<file path="src/rtl/input_buffer_controller.sv">
// Router input-port receive buffer: zero-idle link capture into a DEPTH-entry FIFO with
// show-ahead valid/ready output. Optional macro INBUF_ALMOST_FULL_EN raises full early by AF_MARGIN.
module input_buffer_controller #(
    parameter  int DATA_WIDTH = 8,
    parameter  int DEPTH      = 4,
    parameter  int AF_MARGIN  = 1,
    localparam int AW         = $clog2(DEPTH)
) (
    input  logic                  clk,
    input  logic                  rst,
    input  logic [DATA_WIDTH-1:0] Data_in,
    output logic                  full,
    output logic [DATA_WIDTH-1:0] Data_out,
    output logic                  valid,
    input  logic                  ready,
    output logic [AW:0]           count
);

    localparam logic [AW:0] DEPTH_CNT = (AW+1)'(DEPTH);

    if (DEPTH < 2 || (DEPTH & (DEPTH - 1)) != 0 || AF_MARGIN < 1 || AF_MARGIN >= DEPTH) begin : g_param_err
        $error("input_buffer_controller: DEPTH must be a power of two >= 2 and AF_MARGIN in 1..DEPTH-1");
    end

`ifdef INBUF_ALMOST_FULL_EN
    localparam logic [AW:0] AF_THRESH = (AW+1)'(DEPTH - AF_MARGIN);
`endif

    logic [DATA_WIDTH-1:0] mem [DEPTH];

    logic [AW-1:0] wr_ptr_q, wr_ptr_d;
    logic [AW-1:0] rd_ptr_q, rd_ptr_d;
    logic [AW:0]   count_q, count_d;
    logic          full_q, full_d;
    logic          valid_q, valid_d;
    logic          wr_gate, wr_acc, rd_acc;

    always_comb begin
`ifdef INBUF_ALMOST_FULL_EN
        // Slots above the threshold still absorb words already in flight upstream.
        wr_gate = 1'b1;
`else
        wr_gate = !full_q;
`endif
        wr_acc   = (Data_in != '0) && (count_q < DEPTH_CNT) && wr_gate;
        rd_acc   = valid_q && ready;
        wr_ptr_d = wr_ptr_q;
        rd_ptr_d = rd_ptr_q;
        count_d  = count_q;
        if (wr_acc) wr_ptr_d = wr_ptr_q + AW'(1);
        if (rd_acc) rd_ptr_d = rd_ptr_q + AW'(1);
        case ({wr_acc, rd_acc})
            2'b10:   count_d = count_q + (AW+1)'(1);
            2'b01:   count_d = count_q - (AW+1)'(1);
            default: count_d = count_q;
        endcase
`ifdef INBUF_ALMOST_FULL_EN
        full_d  = (count_d >= AF_THRESH);
`else
        full_d  = (count_d == DEPTH_CNT);
`endif
        valid_d = (count_d != '0);
    end

    always_ff @(posedge clk) begin
        if (rst) begin
            wr_ptr_q <= '0;
            rd_ptr_q <= '0;
            count_q  <= '0;
            full_q   <= 1'b0;
            valid_q  <= 1'b0;
        end else begin
            wr_ptr_q <= wr_ptr_d;
            rd_ptr_q <= rd_ptr_d;
            count_q  <= count_d;
            full_q   <= full_d;
            valid_q  <= valid_d;
        end
    end

    // Storage is deliberately not reset; count/valid guard every read of it.
    always_ff @(posedge clk) begin
        if (!rst && wr_acc) mem[wr_ptr_q] <= Data_in;
    end

    assign Data_out = valid_q ? mem[rd_ptr_q] : '0;
    assign full     = full_q;
    assign valid    = valid_q;
    assign count    = count_q;

endmodule

</file>
<file path="config.mk">
export PLATFORM = ihp-sg13g2
export DESIGN_NAME = input_buffer_controller
export DESIGN_NICKNAME = d
export VERILOG_FILES = /design/src/rtl/input_buffer_controller.sv
export SDC_FILE = /design/constraint.sdc
export NUM_CORES = 1
export LEC_CHECK = 0
export ABC_AREA = 1
export BUFFER_PORTS_ARGS = -buffer_cell sg13g2_buf_1
export CORE_MARGIN = 24
export CORE_UTILIZATION = 62
export CTS_CLUSTER_SIZE = 4
export DETAILED_ROUTE_END_ITERATION = 16
export GPL_TIMING_DRIVEN = 1
export PLACE_DENSITY = 0.85
export SLEW_MARGIN = 25
export SYNTH_ARGS = -nofsm -noshare
export SYNTH_HDL_FRONTEND = slang
export SYNTH_SLANG_ARGS = --single-unit
</file>
<file path="constraint.sdc">
create_clock -name clk -period 1.8 [get_ports clk]
set_clock_uncertainty 0.05 [all_clocks]
set_input_delay 0.36 -clock clk [delete_from_list [all_inputs] [get_ports clk]]
set_output_delay 0.36 -clock clk [all_outputs]
set_load 0.02 [all_outputs]
</file>
==> summary by stage, run 1 <==
STA
The number of max-fanout violations in the final report is 0. The number of pins with negative max-slew slack in the final report is 0. The final worst-path cycle share is 86.9%. Setup violations remaining at the end of the flow were counted as 0.

The count of final hold-check violations was 0. The minimum clock period is 1.56 ns. Based on the critical path, the design can be clocked at up to 0.639 GHz. Measured against its own limit, the worst slew margin works out to 91.8%. The tightest hold margin is 0.240 ns. The measured slew at the worst slew-check pin is 0.206 ns. The post-route setup TNS is 0 ns. Setup repair after global routing left no endpoint under its margin.

Clock network
The clock buffer count from CTS is 9. Clock tree synthesis found a total of 43 sinks. The source-to-sink clock delay at the later pin of the worst-skew pair is 0.23 ns. The deepest clock path buffer count is 2. The clock transition at the registers of the reported paths is 0.04 ns.

In this run, post-CTS repair resized a total of 0 instances. The library cell used as clock root buffer is sg13g2_buf_4. The number of hold-repair buffers added at the cts stage is 0. The H-tree was split into 3 levels.

TritonCTS built the clock tree. Once the clock tree was built, the setup fixing pass inserted 0 buffers.

Synth
After synthesis, the largest area contributor takes up 52.8% of total cell area. Counting instances in the post-synthesis netlist gives the leading cell types as 44 x sg13g2_nand2_1, 43 x sg13g2_dfrbpq_1, 41 x sg13g2_o21ai_1. In this run the cell area of the synthesized design comes to 0.00399 mm^2. After synthesis, the cell types taking the most area are sg13g2_dfrbpq_1 53%, sg13g2_o21ai_1 9.3%, sg13g2_nand2_1 8.0%. By instance count, the leading cell after synthesis is sg13g2_nand2_1. For this run, the leading register cell type out of synthesis is sg13g2_dfrbpq_1. Summed over all instances, the cell type with the most area after synthesis is sg13g2_dfrbpq_1.

In this run, synthesis produced a sequential element count of 43. The synthesized area divided by synthesized cell count is 15.1 um^2. For this run, the number of Yosys warnings is 1. The sequential share of the synthesized area is 52.8%. The gate count after technology mapping is 264. The number of distinct library cells after synthesis is 23.

Floorplan
The floorplan step defined a die boundary enclosing 0.0164 mm^2. The vertical die dimension is 128 um. In this run the standard cell core region covers 0.00606 mm^2. The width of the chip is 128 um. Row generation in the floorplan step produced 20 rows. The design received a total of 0 well taps at floorplan.

The effective utilization at floorplan is 65.8%. The number of primary I/O pins is 24.

Pwr
VDD sags by at most 11.0 mV. The power density normalized to cell area is 688 mW/mm^2. In this run the static leakage power is 0.109 uW.

Placed design
The HPWL reported at the end of detailed placement is 5.21 mm. During placement, the flow inserted port buffers numbering 23. Summing all placed instances gives a cell area of 0.00447 mm^2. At the end of routability-driven placement, the weighted congestion stood at 0.477.

Route
The via count normalized by instance count is 5.25. The post-detailed-routing wire length is 6.61 mm. After detailed routing, the number of remaining DRC violations is 0. The detailed router's first-iteration violation count is 70.

The detailed-route via count is 1833. The residual antenna-violating net count after detailed routing is 0. Dividing the detail-routed wire length by the instance count gives 18.9 um. Before antenna repair, the detailed router went through 4 iterations.

Final layout
The ratio of cells with drive above 1 in the final layout is 9.74%. The final standard cell area without fillers is 0.00463 mm^2. Summing all flip-flop and latch instances after layout gives 0.00211 mm^2.

The number of antenna repair diodes is 0. The count of filler cells inserted in the layout is 298. In the final layout, the multi-input gates occupy 0.00157 mm^2. The area growth from synthesis to final layout is 16.2%. For this run, the post-layout net count is 357.

Critical path
The data arrival time of the worst path is 1.15 ns. In this run the worst path has a maximum fanout of 8. At the worst endpoint, the required time is 1.39 ns. The critical path goes through inv_1 > buf_1 > a21oi_1 > o21ai_1 > a21oi_1 > buf_1.

The slowest stage of the critical path belongs to the cell sg13g2_buf_1. The worst setup path is captured at an output port. The critical path contains buffers and inverters numbering 3 combined. The kind of critical path is flip-flop to output port. The largest stage delay on the critical path is 0.21 ns. The cell family with the largest share of critical-path delay is buffers and inverters. The type of origin of the critical path is a flip-flop.

Hold path
The worst hold path belongs to the class flip-flop to flip-flop.

GRT
The via count of the first global-routing pass is 1844. The global-route wire length before repair is 10.6 mm. The aggregate global routing overflow is 0. Entering global routing, the biggest net connects 9 pins. Global routing used 5.81% of the available tracks.

The number of antenna violations at the first check in global routing was 0.

Job
Max-cap violations in this run came to 0.

Run status
The run finished with clean final reports.
per-layer routing:
metal   GRT usage (%)  wire, um
Metal5              0         0
Metal4              0       146
Metal3           8.89      2790
Metal2           15.1      3670
per-stage QoR:
step,total power [uW],utilization [%],cells,setup slack [ns]
after CTS,3200,76.4,349,0.232
after detailed placement,2800,73.8,335,0.294
after floorplan,2570,-,306,0.545
after global routing,3350,76.4,349,0.142
final,3190,76.4,349,0.236
after global placement,2760,73.8,335,0.381
path summary, 6_finish.rpt:
kind                            cells past startpoint  startpoint          end  slack [ns]
worst max-delay path                                6   flip-flop  Data_out[6]        0.24
worst min-delay path                                2   mem[2][4]    mem[2][4]        0.24
worst max register to register                     10       valid        valid        0.58
worst min register to register                      2   mem[2][4]    mem[2][4]        0.24
where the power goes:
group          switching (uW)  internal, uW
combinational             501           319
clock                     214           192
sequential                132          1830
total                     847          2340
layout make-up:
class,instances,share of cell area (%)
Sequential cell,43,45.5
Multi-Input combinational cell,177,33.8
Clock buffer,9,2.82
Inverter,31,4.11
Tie cell,43,6.74
Timing Repair Buffer,41,6.42
Clock inverter,5,0.588
worst register-to-register path, delay by kind of cell, from the launching register on:
family / cells / stage delay (ns)
AND/OR/NAND/NOR: 8 / 0.63
flip-flops: 1 / 0.20
buffers and inverters: 1 / 0.11
XOR/XNOR: 1 / 0.10
state kept, by name (all words and copies together) (netlist names), named ones only:
| signal | count |
|---|---|
| full | 1 |
| mem | 32 |
| wr_ptr_q | 2 |
| rd_ptr_q | 2 |
| count | 3 |
| valid | 1 |
cell usage in the layout, fill, tap and decap left out, drive strengths merged, types with 8 or more instances in the layout:
cell and instances:
a21oi 18, buf 50, dfrbpq 43, inv 36, nand2 56, nand2b 16
nand3 13, nor2 16, nor3 8, o21ai 41, tiehi 43
cells by family after synthesis:
| logic type | count (synthesis) | share of synthesized area, % |
|---|---|---|
| and+or+nand+nor | 116 | 25.2 |
| other | 1 | 0.182 |
| DFF | 43 | 52.8 |
| AOI/OAI and AO/OA | 59 | 13.4 |
| buffers and inverters | 43 | 7.65 |
| xor gates and xnor gates | 2 | 0.728 |
(Power assumes the default switching activity.)
==> run 2, diff against run 1 <==
ABC_AREA = 0   (was 1)
PLACE_DENSITY = 0.86   (was 0.85)
==> summary by stage, run 2 <==
Route
The detailed-route via count is 1244. In this run, the number of DRC markers left after iteration 0 of detailed routing was 68. The post-detailed-routing wire length is 5.71 mm. The via count normalized by instance count is 5.63. The residual antenna-violating net count after detailed routing is 0.

The first detailed-routing pass took 4 iterations. The total DRC errors in the routed layout is 0. Dividing the detail-routed wire length by the instance count gives 25.8 um.

Pwr
The maximum vdd drop is 2.99 mV. The internal power is 2480 uW. The power density normalized to cell area is 745 mW/mm^2. The register share of total power is 64.0%.

The relative contribution of combinational cells to total power is 23.1%. Summed over all nets, the switching power comes to 678 uW. The portion of total power attributed to the clock network is 12.9%. Summed over all cells, the static leakage comes to 0.104 uW. Of the total power, the share spent switching nets is 21.5%.

Synth
The cell taking the most area after synthesis is sg13g2_dfrbpq_1. The primary flip-flop cell chosen by synthesis mapping is sg13g2_dfrbpq_1. Among all cell types in the netlist, the one instantiated most often is sg13g2_dfrbpq_1. The number of distinct library cells after synthesis is 27. The sequential share of the synthesized area is 57.1%. The number of warnings printed during yosys synthesis is 1.

In this run the biggest area consumer among cell types represents 57.1% of the synthesized area. The netlist area before placement is 0.00369 mm^2. Sorting the synthesized cells by area gives the leading types as sg13g2_dfrbpq_1 57%, sg13g2_mux2_1 18%, sg13g2_mux4_1 8.3%. The number of synthesized register bits is 43. The synthesized area divided by synthesized cell count is 25.1 um^2. The gate count after technology mapping is 147. By count the netlist is led by 43 x sg13g2_dfrbpq_1, 36 x sg13g2_mux2_1, 10 x sg13g2_nor2_1.

Final layout
The final layout contains 229 nets. The layout has 221 filler cells. In the layout the commonest cells are 43 x sg13g2_dfrbpq_1, 43 x sg13g2_tiehi, 36 x sg13g2_mux2_1. The number of flip-flops under the largest register name is 32.

The number of antenna repair diodes is 0. The final standard cell area without fillers is 0.00424 mm^2. The register cell area after layout is 0.00211 mm^2. The area growth from synthesis to final layout is 15.0%. The multi-input combinational cells in the finished layout cover a total of 0.00146 mm^2.

The ratio of cells with drive above 1 in the final layout is 5.43%. The top register by number of flip-flops is mem.

Floorplan
The die is 125 um tall. The area of the core region is 0.00552 mm^2. The floorplan step defined a die boundary enclosing 0.0157 mm^2. For this configuration, the core starts out at a cell density of 66.9%. The number of tapcells is 0. Row generation in the floorplan step produced 19 rows. The number of primary I/O pins is 24. The width of the chip is 125 um.

GRT
After global routing the overflow that remains totals 0. The via count of the first global-routing pass was 1372. The number of antenna violations at the first check in global routing is 0.

The maximum number of pins on one net before global-route repair is 9. The total global routing track utilization is 5.32%. The first global-routing pass estimated 9.22 mm of wire.

Placed design
The total placed instance area is 0.00408 mm^2. Detailed placement finished with a half-perimeter wire length of 4.31 mm. Routability-driven placement finished with a final weighted congestion of 0.483. The pre-CTS worst setup slack is 0.181 ns.

In this run the tool buffered the top-level ports with 23 buffer cells.

Clock network
The number of setup buffers added after CTS is 0. The H-tree generated during clock tree synthesis spans 3 levels. The library cell used as clock root buffer is sg13g2_buf_4. The number of clock sinks seen by CTS is 43. The source-to-sink clock delay at the later pin of the worst-skew pair is 0.22 ns.

The deepest clock path buffer count is 2. TritonCTS built the clock tree. Once the clock tree was built, the resizer swapped 0 gates to a different size. Hold repair after CTS inserted 0 buffers.

The clock buffer count from CTS is 9. Clock-pin slew was measured on the worst setup and hold paths at 0.05 ns.

STA
Adding up every negative setup slack in the final design gives 0 ns. The count of endpoints failing setup in the final report is 0. The routed design could run at a clock period as short as 1.64 ns. The worst path setup slack after routing is 0.160 ns. Headroom to the max-slew limit came out at 76.0%. The number of pins with negative max-slew slack in the final report is 0. The count of final hold-check violations is 0. The number of max-fanout violations in the final report is 0.

Setup repair after global routing left no endpoint under its margin. The tightest hold margin is 0.271 ns. After layout, the worst path uses 91.1% of the clock period. Timing would allow up to 0.610 GHz. At the pin with the least slew margin, the transition time is 0.603 ns.

Critical path
The terminus of the critical flop-to-flop path is mem[1][5]. The worst endpoint required time is 1.39 ns. Walking the worst path, the cells encountered are mux4_1 > and2_1 > buf_1. The worst register-to-register path begins at count[2]. The kind of end point of the critical path is an output port. The critical-path maximum fanout is 8. On the worst path, the slowest cell contributes a delay of 0.46 ns. The worst register-to-register path has a setup slack of 0.39 ns. The number of cells traversed by the worst register-to-register path is 4. The worst setup path endpoint is Data_out[6]. Together, buffers and inverters on the worst path number 1. The critical-path cell with the highest stage delay is sg13g2_dfrbpq_1.

By startpoint and endpoint, the worst setup path is classified as flip-flop to output port. The worst setup path is launched from a flip-flop. At the worst endpoint, the arrival time is 1.23 ns. The critical path crosses 3 cells after its start point. Broken down by cell family, the worst path's largest delay share belongs to flip-flops.

Run status
The flow ran to the end, and the final reports show no timing, DRC or antenna violations.

Hold path
In this run the most critical hold path is launched from mem[2][1]. The worst hold path belongs to the class flip-flop to flip-flop.

Job
Across the run, the number of max-cap violations was 0.
[run 2: changes by cell type in the layout (fill, tap and decap cells not counted), moves of 7 or more]
cell	change
sg13g2_a21oi_1	-13
sg13g2_nand2_2	-12
sg13g2_and2_1	+9
sg13g2_inv_1	-24
sg13g2_mux4_1	+8
sg13g2_buf_1	-15
sg13g2_nor3_1	-7
sg13g2_nand2_1	-43
sg13g2_o21ai_1	-40
sg13g2_nand3_1	-9
sg13g2_nor2_2	-7
sg13g2_nand2b_1	-16
sg13g2_mux2_1	+36
[run 2: metal layers]
metal   GRT usage (%)  vias up  wire length, um
Metal1              -      669                -
Metal5              0        -                0
Metal2           14.0      559             3230
Metal3           7.95       16             2400
Metal4              0        0               78
[run 2: worst register-to-register path: cells and delay by family (launching register included)]
kind,cells,stage delay [ns]
compound gates,1,0.10
flops,1,0.23
mux,1,0.25
simple gates,2,0.67
[run 2: area by class of cell]
type / instances / area share [%]
clock buffer: 9 / 3.08
clock inverter: 5 / 0.642
inverter: 3 / 0.385
multi-input combinational: 92 / 34.4
sequential: 43 / 49.7
tie: 43 / 7.36
timing repair buffer: 26 / 4.45
[run 2: power groups by stage]
| stage | logic (uW) | registers [uW] | clock network (uW) |
|---|---|---|---|
| finish | 730 | 2020 | 409 |
| floorplan | 603 | 1980 | 0 |
| detailed placement | 733 | 2040 | 0 |
| CTS | 738 | 2030 | 418 |
| global placement | 703 | 2020 | 0 |
| global route | 799 | 2060 | 460 |
[run 2: kinds of logic after synthesis]
family                 synth area share (%)
multiplexers                           26.0
flip-flops                             57.1
AND/OR/NAND/NOR                        9.39
buffers and inverters                  3.15
AO/OA/AOI/OAI                          2.21
XOR/XNOR                               1.97
other                                 0.197
[run 2: stage by stage]
| step | util [%] | total power, uW | std cells |
|---|---|---|---|
| after floorplan | - | 2590 | 189 |
| after CTS | 76.9 | 3180 | 221 |
| after detailed placement | 74.0 | 2780 | 207 |
| after global routing | 76.9 | 3320 | 221 |
| final | 76.9 | 3160 | 221 |
| after global placement | 74.0 | 2730 | 207 |
[run 2: worst min path at each step]
stage,to,slack [ns],cells after the start
CTS,mem[3][1],0.27,1
finish,mem[2][1],0.27,1
detailed placement,mem[0][7],0.26,1
floorplan,mem[2][0],0.25,1
global placement,mem[2][5],0.26,1
global route,mem[3][5],0.28,1
